**src/rtl/regfile_wb_arb.sv**
```systemverilog
// Write-back arbiter: buffers one ALU and one load result and feeds the
// register-file write port with one registered write per cycle, oldest first.
module regfile_wb_arb #(
    parameter bit MEM_WINS_TIE = 1'b1
) (
    input  logic        clk,
    input  logic        rst_n,
    input  logic        alu_valid,
    output logic        alu_ready,
    input  logic [4:0]  alu_rd,
    input  logic [31:0] alu_data,
    input  logic        mem_valid,
    output logic        mem_ready,
    input  logic [4:0]  mem_rd,
    input  logic [31:0] mem_data,
    output logic        we3,
    output logic [4:0]  wa3,
    output logic [31:0] wd3,
    output logic        busy
);

    logic        alu_full, mem_full, old_mem;
    logic [4:0]  alu_rd_q, mem_rd_q;
    logic [31:0] alu_data_q, mem_data_q;

    logic grant_alu, grant_mem;
    logic alu_load, mem_load;
    logic alu_full_n, mem_full_n, old_mem_n;

    // Handshake: a beat transfers on a rising edge when valid && ready; ready
    // depends only on slot occupancy and the grant, never on valid.
    always_comb begin
        grant_alu  = alu_full && (!mem_full || !old_mem);
        grant_mem  = mem_full && (!alu_full || old_mem);
        alu_ready  = !alu_full || grant_alu;
        mem_ready  = !mem_full || grant_mem;
        // Writes to x0 are accepted but never occupy a slot.
        alu_load   = alu_valid && alu_ready && (alu_rd != 5'd0);
        mem_load   = mem_valid && mem_ready && (mem_rd != 5'd0);
        alu_full_n = alu_load || (alu_full && !grant_alu);
        mem_full_n = mem_load || (mem_full && !grant_mem);
        old_mem_n  = old_mem;
        if (alu_load && mem_load) begin
            old_mem_n = MEM_WINS_TIE;
        end else if (alu_load && mem_full_n) begin
            old_mem_n = 1'b1;
        end else if (mem_load && alu_full_n) begin
            old_mem_n = 1'b0;
        end
    end

    always_ff @(posedge clk) begin
        if (!rst_n) begin
            alu_full   <= 1'b0;
            mem_full   <= 1'b0;
            old_mem    <= 1'b0;
            alu_rd_q   <= 5'd0;
            alu_data_q <= 32'd0;
            mem_rd_q   <= 5'd0;
            mem_data_q <= 32'd0;
            we3        <= 1'b0;
            wa3        <= 5'd0;
            wd3        <= 32'd0;
        end else begin
            alu_full <= alu_full_n;
            mem_full <= mem_full_n;
            old_mem  <= old_mem_n;
            if (alu_load) begin
                alu_rd_q   <= alu_rd;
                alu_data_q <= alu_data;
            end
            if (mem_load) begin
                mem_rd_q   <= mem_rd;
                mem_data_q <= mem_data;
            end
            // Address and data hold their last values when nothing retires.
            if (grant_alu) begin
                we3 <= 1'b1;
                wa3 <= alu_rd_q;
                wd3 <= alu_data_q;
            end else if (grant_mem) begin
                we3 <= 1'b1;
                wa3 <= mem_rd_q;
                wd3 <= mem_data_q;
            end else begin
                we3 <= 1'b0;
            end
        end
    end

    assign busy = alu_full || mem_full || we3;

endmodule

```
**config.mk**
```make
export PLATFORM = asap7
export DESIGN_NAME = regfile_wb_arb
export DESIGN_NICKNAME = d
export VERILOG_FILES = /design/src/rtl/regfile_wb_arb.sv
export SDC_FILE = /design/constraint.sdc
export NUM_CORES = 1
export LEC_CHECK = 0
export BUFFER_PORTS_ARGS = -buffer_cell BUFx2_ASAP7_75t_R
export CAP_MARGIN = 5
export CELL_PAD_IN_SITES_DETAIL_PLACEMENT = 1
export CELL_PAD_IN_SITES_GLOBAL_PLACEMENT = 1
export CORE_MARGIN = 0.5
export CORE_UTILIZATION = 40
export CORNER = BC
export DETAILED_ROUTE_END_ITERATION = 8
export GPL_TIMING_DRIVEN = 0
export PLACE_DENSITY = 0.85
export SKIP_CTS_REPAIR_TIMING = 1
export SLEW_MARGIN = 20
export SYNTH_ARGS = -nofsm -noshare
export SYNTH_HDL_FRONTEND = slang
export SYNTH_SLANG_ARGS = --single-unit
```
**constraint.sdc**
```tcl
# times in ps, capacitances in fF
create_clock -name clk -period 290 [get_ports clk]
set_input_delay 43.5 -clock clk [delete_from_list [all_inputs] [get_ports clk]]
set_output_delay 43.5 -clock clk [all_outputs]
set_load 0.5 [all_outputs]
```
== Word level (Yosys, flattened, before mapping) ==
Index checks and enable logic that the tools add are counted.
W data, S select, Z words.

* Bits in latches: 0
* Logic and storage cells: 47
* Memories kept: 0
* Output and inout bits: 41
* Bits of input ports: 78
* Flip-flop bits (word level): 115
* Memory bits (read-only): 0
* Memory bits (writable): 0

* Add/subtract/negate cells: 0
* Bitwise gates (word level): 0
* Order comparisons: 0
* Shifts and indexed selects: 0
* Reductions and logical operators: 28
* Multipliers: 0
* Mux-type cells: 9
* Divide/modulo/power cells: 0
* Equality and inequality tests: 0

{| class="wikitable"
|+ Operators with widths
! kind !! count
|-
| $mux W32 || 2
|-
| $logic_and A1 B1 Y1 || 11
|-
| $mux W5 || 2
|-
| $reduce_bool A5 Y1 || 2
|-
| $logic_or A1 B1 Y1 || 8
|-
| $logic_not A1 Y1 || 5
|-
| $mux W1 || 5
|-
| $reduce_bool A3 Y1 || 1
|-
| $reduce_bool A2 Y1 || 1
|}

== Longest topological paths before layout ==
Gate-level depths: netlist of the first run.

* Depth in word-level cells: 11
* Depth in mapped cells: 8
* Mapped depth without buffers: 4

== Worst setup path before layout of the first run ==
OpenSTA, ideal clock, no wires.

* Path kind: register to register
* From: register mem_full
* To: register mem_data_q[10]
* Required time: 274.8 ps
* Stages on the path, launching flop included: 8
* Period minus slack after synthesis: 177.3 ps
* Buffers on the path: 3
* Setup slack: 112.7 ps
* Arrival: 162.1 ps
* Cells stage by stage: DFFHQNx1 > BUFx6f > NOR2x1 > AO221x1 > BUFx3 > BUFx3 > NAND2x1 > OA211x2

* Cells in the longest elaborated chain, start to end: 4
* Elaborated cells on any way between the ends: 5
* Those cells by class: 5 x reduce/logical

{| class="wikitable"
|+ RTL lines
! item !! line !! text
|-
| start, declared || 22 || <nowiki>logic alu_full, mem_full, old_mem;</nowiki>
|-
| start signal, assigned || 66 || <nowiki>mem_full <= mem_full_n;</nowiki>
|-
| $logic_not A1 Y1 or $logic_and A1 B1 Y1 (tied branches) || 36, 34 ||
|-
| $logic_or A1 B1 Y1 * || 36 || <nowiki>mem_ready = !mem_full || grant_mem;</nowiki>
|-
| $logic_and A1 B1 Y1 * (2 in series) || 39 || <nowiki>mem_load = mem_valid && mem_ready && (mem_rd != 5'd0);</nowiki>
|-
| end signal, assigned || 74 || <nowiki>mem_data_q <= mem_data;</nowiki>
|-
| end, declared || 24 || <nowiki>logic [31:0] alu_data_q, mem_data_q;</nowiki>
|}

Mark *: on every way between the ends. The rest lies on a longest branch, timed or not.
A chain may end at the register's enable or synchronous reset.

== Worst setup path after layout of the first run ==
* From: register mem_full
* To: output alu_ready

* Cells in the longest elaborated chain, start to end: 4

{| class="wikitable"
|+ RTL lines
! item !! line !! text
|-
| $logic_not A1 Y1 || 33 || <nowiki>grant_alu = alu_full && (!mem_full || !old_mem);</nowiki>
|-
| $logic_or A1 B1 Y1 || 33 ||
|-
| $logic_and A1 B1 Y1 || 33 ||
|-
| $logic_or A1 B1 Y1 || 35 || <nowiki>alu_ready = !alu_full || grant_alu;</nowiki>
|-
| end, declared || 9 || <nowiki>output logic alu_ready,</nowiki>
|}

No other way between the ends.

==> results of run 1 <==
-- cell families after synthesis --
logic type	synth area share [%]
compound gates	20.53
buf+inv	9.071
simple gates	20.96
flops	49.44
-- Yosys cell counts (all sizes together), types with 2 or more instances --
| cell type | count | area share (%) |
|---|---|---|
| NAND2 | 145 | 19 |
| OA211 | 71 | 12 |
| INV | 46 | 3.0 |
| AND2 | 5 | 0.64 |
| AO32 | 41 | 7.1 |
| AND3 | 2 | 0.26 |
| BUF | 43 | 6.1 |
| DFFHQN | 115 | 49 |
| AOI21 | 3 | 0.52 |
| NOR2 | 2 | 0.26 |
-- sequential cells by signal, summed over array words and instances, names as in the netlist --
name	flops
old_mem	1
wd3	32
mem_full	1
we3	1
alu_full	1
mem_rd_q	5
alu_rd_q	5
alu_data_q	32
wa3	5
mem_data_q	32
-- worst max path at each step --
stage          cells after the start              to      start
2_1_floorplan                      7  mem_data_q[10]   mem_full
3_3_place_gp                       7   alu_data_q[0]  alu_rd[3]
3_5_place_dp                       7  alu_data_q[13]  alu_rd[3]
4_1_cts                            4       alu_ready   alu_full
5_1_grt                            4       alu_ready   mem_full
6_report                           4       alu_ready   mem_full
-- power by group --
group	internal [mW]	leakage, nW	total [mW]	switching, mW
clock network	0.685	6.96	0.960	0.274
logic	0.123	31.2	0.230	0.107
registers	0.658	18.5	0.689	0.0312
-- per-stage QoR --
stage	hold slack (ps)	area [um2]	std cells
floorplan	42.70	67.83	482
global placement	43.02	79.23	696
detailed placement	43.38	79.23	696
CTS	0.1139	86.40	728
global route	-0.06214	89.03	764
finish	2.987	89.03	764
-- layout make-up --
cell class	instances	share of cell area (%)
sequential	115	37.67
multi-input combinational	278	31.61
timing repair buffer	154	12.61
clock buffer	27	7.648
buffer	43	4.651
tap	96	3.144
inverter	46	2.260
clock inverter	5	0.4094
-- metal layers --
| layer | global-route usage (%) | vias up |
|---|---|---|
| M4 | 3.278 | 80 |
| M7 | 0 | - |
| M5 | 3.730 | 0 |
| M1 | - | 1996 |
| M6 | 0 | 0 |
| M2 | 21.13 | 2732 |
| M3 | 21.24 | 264 |
-- critical path, stage by stage, from the launching register on --
cell and delay (ps):
DFFHQNx1 38, BUFx6f 18, OR3x1 24, BUFx6f 16, BUFx2 14
==> impl_metrics.csv, run 1 <==
group,metric,value,unit
drt,route.m4.wl,112,um
logic_synthesis,syn_inst,482,
cts,clkTransAtPathRegs,11,ps
cts,clock_tree.htree_level_count,4,
worst_setup_path,rrSetupSlack,97,ps
placed_design,hpwl,1122,um
drt,drtAntennaViolNets,0,
drt,viasPerCell,6.639,
floorplanning,die_w,14.02,um
timing,slew_headroom,83.63,%
min_path,worstHoldStart,"mem_data[26]",
run_status,status,"complete, no violations",
worst_setup_path,critPathKind,"reg2out",
cells_and_area,layout-drive-gt1-share,46.11,%
timing,timing.fmax,4667,MHz
timing,rsz0062_at_grt,"no",
worst_setup_path,timing.rr.start,"mem_full",
placed_design,io_buffers,118,
logic_synthesis,synth.cell_area,67.83,um2
worst_setup_path,arrival,171,ps
worst_setup_path,worstPathMaxFanout,8,
floorplanning,coreArea,168.0,um2
timing,finalClockSkew,3.024,ps
cts,cts_buffers,17,
power,leakagePower,56.74,nW
logic_synthesis,synthesis.nets,560,
drt,wl_m3,806,um
worst_setup_path,cp.required,247,ps
cells_and_area,layout_commonest_cell,"BUFx2",
logic_synthesis,ys_types,23,
drt,wirelength_m2,609,um
global_route,grt_use_total,10.15,%
min_path,hold_end,"mem_data_q[26]",
drt,drt_pass1_iterations,4,
worst_setup_path,reg2reg_depth,7,
cells_and_area,fin_util,53.00,%
drt,drt_wl_total,1593,um
worst_setup_path,reg2reg_to,"mem_data_q[29]",
drt,drcViolationCount,0,
global_route,overflow,0,
floorplanning,dieArea,196.6,um2
logic_synthesis,synth_ff_type,"DFFHQNx1",
logic_synthesis,ys_seq_area_share,49.44,%
drt,routed-via-count,5072,
power,ir_drop,0.005640,V
cells_and_area,layout_common_cells,"BUFx2 (182), NAND2x1 (145), DFFHQNx1 (115)",
timing,final-max-slew-violation-count,0,
floorplanning,pin_count,119,
cells_and_area,final_nets,733,
timing,setup_viol,0,
cells_and_area,area_delta_synth_final,31.26,%
cts,clockBufferDepth,2,
cells_and_area,antenna_cells,0,
logic_synthesis,synth_seq_cells,115,
worst_setup_path,cp-end-kind,"output port",
run,maxCapViolCount,0,
drt,top_layer_used,"M5",
power,total_power,1.878,mW
timing,tightestPinTransition,52.38,ps
cells_and_area,nFillCells,1126,
timing,setup_ws,75.75,ps
power,p_per_area,21100,nW/um2
timing,finalSetupTns,0,ps
logic_synthesis,yosysWarningCount,1,
global_route,grt_max_degree,17,
cells_and_area,multi_input_area,28.14,um2
cts,cts_tree,"done",
timing,hold_violations,0,
logic_synthesis,synth_async_sr_flop_share,0,%
cells_and_area,regArea,33.53,um2
logic_synthesis,syn_area_per_cell,0.1407,um2
cts,cts_num_sinks,115,
placed_design,place_ws,91.48,ps
timing,fin_crit_sh,73.88,%
global_route,grt_pass1_vias,5042,
floorplanning,start_util,40.38,%
min_path,hp-class,"in2reg",
cts,clk_latency,61,ps
drt,drtIter0Drc,81,
placed_design,globalplace.congestion,0.5449,
min_path,holdPathStages,2,
floorplanning,rows,48,
drt,routedWlPerCell,2.085,um
cts,cts-root-buf,"BUFx4",
timing,min_period,214.3,ps
floorplanning,fp.dieH,14.02,um
worst_setup_path,worst_setup_path_start_kind,"flop",
global_route,grt_pass1_wl,2430,um
(Power assumes the default switching activity.)
==> run 2, diff against run 1 <==
- ABC_AREA: default -> 1
- PLACE_DENSITY: 0.85 -> 0.86
- clock period: 290 -> 170 ps (I/O delays scaled with it)
==> run 2 against run 1 <==
Net effect:
- the run now ends with setup timing unresolved
- cell count increased by 43%
- flip-flop and latch count is the same
- critical endpoint is now busy
- sequential share of layout area is 9.7 points lower
- critical path type unchanged
- sequential power rose by 70%
- largest cell class is now multi-input gates
==> impl_metrics.csv, run 2 <==
group,metric,value,unit
global_route,grt_pass1_vias,5982,
logic_synthesis,synth_seq_cells,115,
min_path,holdPathStages,5,
worst_setup_path,worst_setup_path_start_kind,"flop",
cells_and_area,final_nets,1050,
cells_and_area,fin_area,120.1,um2
logic_synthesis,synthesis.nets,729,
logic_synthesis,yosysTopAreaCellShare,38.59,%
cells_and_area,top_regs,"alu_data_q x32, mem_data_q x32, wd3 x32",
timing,setup_viol,115,
worst_setup_path,cp.required,145,ps
power,total_power,3.188,mW
timing,timing.fmax,4818,MHz
worst_setup_path,critPathKind,"reg2out",
logic_synthesis,synth.most_common_cell,"DFFHQNx1",
worst_setup_path,worstPathMaxFanout,4,
floorplanning,pin_count,119,
timing,setup_ws,-37.54,ps
placed_design,io_buffers,118,
placed_design,globalplace.congestion,0.5358,
placed_design,dp_cells,877,
logic_synthesis,syn_inst,651,
cts,clockBufferDepth,2,
floorplanning,die_w,15.74,um
logic_synthesis,synth.cell_area,86.90,um2
logic_synthesis,ys_types,26,
worst_setup_path,path_cells,"INVx3 -> BUFx6f -> BUFx12f -> OR3x1 -> BUFx3",
cells_and_area,antenna_cells,0,
min_path,hp-class,"in2reg",
cells_and_area,layout_common_cells,"BUFx2 (286), DFFHQNx1 (112), INVx1 (83)",
cts,clock_tree.htree_level_count,4,
worst_setup_path,cpMaxStageDelayCell,"DFFHQNx2",
logic_synthesis,synth_top_cells_by_area,"DFFHQNx1 (39%), NOR2x2 (11%), OAI21x1 (9.8%)",
logic_synthesis,synth_ff_type,"DFFHQNx1",
floorplanning,rows,54,
worst_setup_path,cp-end-kind,"output port",
cts,cts_tree,"done",
cells_and_area,layout_commonest_cell,"BUFx2",
logic_synthesis,yosys-top-cells-count,"DFFHQNx1 (115), INVx1 (84), AO21x1 (76), OAI21x1 (73), NOR2x2 (68)",
cts,cts_buffers,17,
drt,viasPerCell,6.292,
timing,min_period,207.5,ps
drt,drtAntennaViolNets,0,
timing,finalClockSkew,3.442,ps
power,p_per_area,26540,nW/um2
logic_synthesis,synth_top_area_cell,"DFFHQNx1",
power,ir_drop,0.007754,V
global_route,grt_max_degree,17,
cts,cts_num_sinks,115,
global_route,grt_use_total,9.722,%
floorplanning,coreArea,214.2,um2
timing,fin_crit_sh,122.1,%
drt,routed-via-count,6877,
drt,drtIter0Drc,101,
cells_and_area,fin_util,56.09,%
floorplanning,fp.dieH,15.74,um
logic_synthesis,yosysWarningCount,1,
global_route,grt_pass1_wl,2967,um
logic_synthesis,syn_area_per_cell,0.1335,um2
worst_setup_path,reg2reg_depth,9,
cells_and_area,area_delta_synth_final,38.24,%
timing,finalSetupTns,-1939,ps
timing,hold_violations,0,
worst_setup_path,cp_slowest_stage_delay,49,ps
run_status,violations,"setup timing",
drt,drt_pass1_iterations,4,
logic_synthesis,ys_seq_area_share,38.59,%
cells_and_area,layout-drive-gt1-share,54.92,%
cells_and_area,nFillCells,1547,
placed_design,placed_cell_area,98.66,um2
cts,clkTransAtPathRegs,11,ps
worst_setup_path,arrival,182,ps
timing,slew_headroom,83.49,%
cells_and_area,final_cells,1093,
floorplanning,dieArea,247.7,um2
timing,rsz0062_at_grt,"yes",
cts,cts-root-buf,"BUFx4",
cts,clk_latency,62,ps
run_status,status,"finished, violations left",
drt,drt_wl_total,2309,um
timing,tightestPinTransition,52.84,ps
floorplanning,start_util,40.58,%
drt,drcViolationCount,0,
placed_design,hpwl,1375,um
logic_synthesis,synth_async_sr_flop_share,0,%
power,leakagePower,77.00,nW
run,maxCapViolCount,0,
drt,routedWlPerCell,2.113,um
timing,final-max-slew-violation-count,0,
global_route,overflow,0,
-- run 2: cell types whose count changed in the layout (fill, tap and decap cells not counted), sizes merged, moves of 37 or more --
| cell | before | now |
|---|---|---|
| AND2 | 5 | 73 |
| NAND2 | 145 | 12 |
| AO21 | 0 | 76 |
| OA211 | 71 | 0 |
| BUF | 224 | 378 |
| INV | 51 | 92 |
| AO32 | 41 | 0 |
| AOI21 | 3 | 40 |
| OAI21 | 1 | 73 |
| NOR2 | 2 | 81 |
| AND4 | 0 | 37 |
-- run 2: layout make-up --
cell class	instances	area [um2]	area share [%]
multi-input combinational	400	44.26	36.85
sequential	115	33.58	27.95
timing repair buffer	300	22.92	19.08
buffer	50	6.648	5.535
clock buffer	28	5.234	4.357
inverter	87	3.922	3.265
tap	108	3.149	2.622
clock inverter	4	0.3208	0.2670
timing repair inverter	1	0.08748	0.07282
-- run 2: where the power goes --
group | switching (mW) | internal (mW)
registers | 0.0462 | 1.12
clock network | 0.450 | 0.848
logic | 0.349 | 0.373
total | 0.846 | 2.34
-- run 2: per-layer routing --
layer / vias up / track usage (%) / wire (um)
M2: 3734 / 22.03 / 867
M6: 0 / 0 / 0
M1: 2739 / - / -
M5: 0 / 2.286 / 49
M4: 79 / 2.750 / 133
M3: 325 / 20.11 / 1258
M7: - / 0 / 0
-- run 2: worst max-delay path: cells and delay by family, from the launching register on --
kind,cells,cell delay (ps)
buffers and inverters,4,49
flip-flops,1,49
AND/OR/NAND/NOR,1,20
-- run 2: worst paths after layout --
path,startpoint,endpoint,slack [ps]
hold / removal,mem_data[6],mem_data_q[6],2
setup / recovery,alu_full,busy,-38
setup reg to reg,alu_full,mem_rd_q[4],-29
hold reg to reg,alu_data_q[12],wd3[12],48
-- run 2: metrics by stage --
| step | worst slack [ps] | hold slack, ps |
|---|---|---|
| 3_3_place_gp | -20.50 | 41.49 |
| 6_report | -37.54 | 2.213 |
| 4_1_cts | -73.83 | -24.10 |
| 2_1_floorplan | -0.4777 | 28.12 |
| 5_1_grt | -44.03 | 0.06418 |
| 3_5_place_dp | -21.38 | 41.56 |
-- run 2: cells by family after synthesis --
kind of cell,Yosys count,synth area share [%]
compound gates,191,23.05
simple gates,207,27.47
flops,115,38.59
buf+inv,138,10.89
==> run 3, diff against run 2 <==
- GPL_TIMING_DRIVEN: 0 -> default
- RECOVER_POWER: default -> 25
==> run 3 against run 2 <==
Net effect:
- the flow still finishes with violations (setup timing)
- non-clock buffer count is 5 lower
- via count up 1.7%
- sequential power hardly changed
- global-route usage decreased by 0.65 points
- count of clock-buffer cells in the layout decreased by 1
- combinational power up 7.6%
- routed wire length up 4.9%
- total power grew 5.6%
- clock power rose by 9%
- fmax hardly changed
- die area is the same
- cell count shrank 0.82%
- largest cell class unchanged
- largest power group unchanged
==> impl_metrics.csv, run 3 (same netlist as run 2, synthesis figures left out) <==
group,metric,value,unit
drt,drtAntennaViolNets,0,
floorplanning,dieArea,247.7,um2
cts,cts-root-buf,"BUFx4",
power,power.share.clock,42.1,%
cells_and_area,final_nets,1042,
worst_setup_path,cp-end-kind,"output port",
timing,slew_headroom,75.57,%
timing,min_period,207.5,ps
placed_design,io_buffers,118,
timing,hold_violations,0,
cells_and_area,regArea,33.55,um2
floorplanning,pin_count,119,
run,maxCapViolCount,0,
cells_and_area,fin_util,57.87,%
power,leakagePower,83.22,nW
cts,cts_buffers,17,
timing,setup_viol,114,
global_route,overflow,0,
cells_and_area,nFillCells,1502,
cells_and_area,multi_input_area,46.20,um2
power,pwr-share-comb,23.1,%
timing,final-max-slew-violation-count,0,
cts,clkTransAtPathRegs,12,ps
cts,cts_tree,"done",
power,p_sw_share,25.97,%
timing,setup_ws,-37.50,ps
min_path,hp-class,"in2reg",
run_status,violations,"setup timing",
drt,drtIter0Drc,192,
timing,fin_crit_sh,122.1,%
cts,cts_num_sinks,115,
global_route,grt_pass1_vias,5903,
power,p_sw,0.8743,mW
power,total_power,3.366,mW
timing,timing.fmax,4819,MHz
timing,finalClockSkew,4.055,ps
worst_setup_path,worst_setup_path_start_kind,"flop",
timing,rsz0062_at_grt,"yes",
timing,tightestPinTransition,78.17,ps
drt,drt_pass1_iterations,3,
global_route,grt_max_degree,40,
drt,viasPerCell,6.455,
floorplanning,start_util,40.58,%
cells_and_area,antenna_cells,0,
floorplanning,fp.dieH,15.74,um
cts,clockBufferDepth,2,
cts,clk_latency,62,ps
drt,drcViolationCount,0,
drt,drt_wl_total,2422,um
cells_and_area,layout-drive-gt1-share,54.51,%
floorplanning,die_w,15.74,um
placed_design,dp_cells,868,
drt,top_layer_used,"M5",
worst_setup_path,cp.required,145,ps
drt,route.m4.wl,185,um
drt,wirelength_m2,870,um
cells_and_area,final_cells,1084,
power,sequentialPowerShare,34.8,%
global_route,grt_use_total,9.068,%
cells_and_area,layout_common_cells,"BUFx2 (266), DFFHQNx1 (114), INVx1 (83)",
power,p_int,2.492,mW
drt,routedWlPerCell,2.234,um
cells_and_area,layout_commonest_cell,"BUFx2",
drt,wl_m3,1315,um
cells_and_area,area_delta_synth_final,42.62,%
worst_setup_path,worstPathMaxFanout,3,
worst_setup_path,critPathKind,"reg2out",
power,p_per_area,27160,nW/um2
floorplanning,rows,54,
placed_design,globalplace.congestion,0.5292,
power,ir_drop,0.008501,V
worst_setup_path,arrival,182,ps
cts,clock_tree.htree_level_count,4,
run_status,status,"finished, violations left",
global_route,grt_pass1_wl,2832,um
placed_design,hpwl,1263,um
floorplanning,coreArea,214.2,um2
cells_and_area,top_regs,"alu_data_q x32, mem_data_q x32, wd3 x32",
drt,routed-via-count,6997,
run 3: cell types whose count changed in the layout (fill, tap and decap cells not counted), sizes merged:
cell,delta
NAND2,-2
BUF,-6
INV,-1
run 3: final timing paths:
path             startpoint             end  slack (ps)  cells after the start
max                mem_full       alu_ready         -38                      6
min             mem_data[5]   mem_data_q[5]           2                      5
max reg2reg        mem_full  alu_data_q[20]         -19                     10
min reg2reg  mem_data_q[18]  mem_data_q[18]          47                      2
run 3: final cells by class:
class	count	area share [%]
inverter	87	3.165
multi-input combinational	398	37.28
clock buffer	27	4.612
tap	108	2.541
timing repair buffer	345	25.09
clock inverter	4	0.2353
sequential	115	27.07
run 3: per-layer routing:
layer / vias to the layer above / track usage, %
M2: 3810 / 20.65
M4: 75 / 2.814
M3: 392 / 18.14
M1: 2720 / -
M5: 0 / 2.601
M7: - / 0
M6: 0 / 0
run 3: power by group through the flow:
stage	logic, mW	clock network, mW	registers, mW
floorplan	0.462	0	1.19
global placement	0.575	0	1.19
detailed placement	0.581	0	1.19
CTS	0.584	1.42	1.17
global route	0.807	1.46	1.17
finish	0.778	1.42	1.17
run 3: critical path, cell delays in order, from the launching register on:
cell and delay [ps]:
DFFHQNx1 41, INVx1 13, NAND2x1 17, BUFx3 18, NOR2x2 9, INVx2 8
BUFx3 12
run 3: metrics by stage:
stage          cell area, um2  TNS (ps)  setup slack (ps)  hold slack [ps]
6_report                123.9     -1417            -37.50            2.149
5_1_grt                 123.9     -1949            -45.37           0.7673
4_1_cts                 104.1    -148.1            -56.95           -23.07
3_5_place_dp            98.08    -25.36            -3.216            42.82
3_3_place_gp            98.08    -3.868            -1.253            42.17
2_1_floorplan           86.91    -10.32           -0.4777            28.12
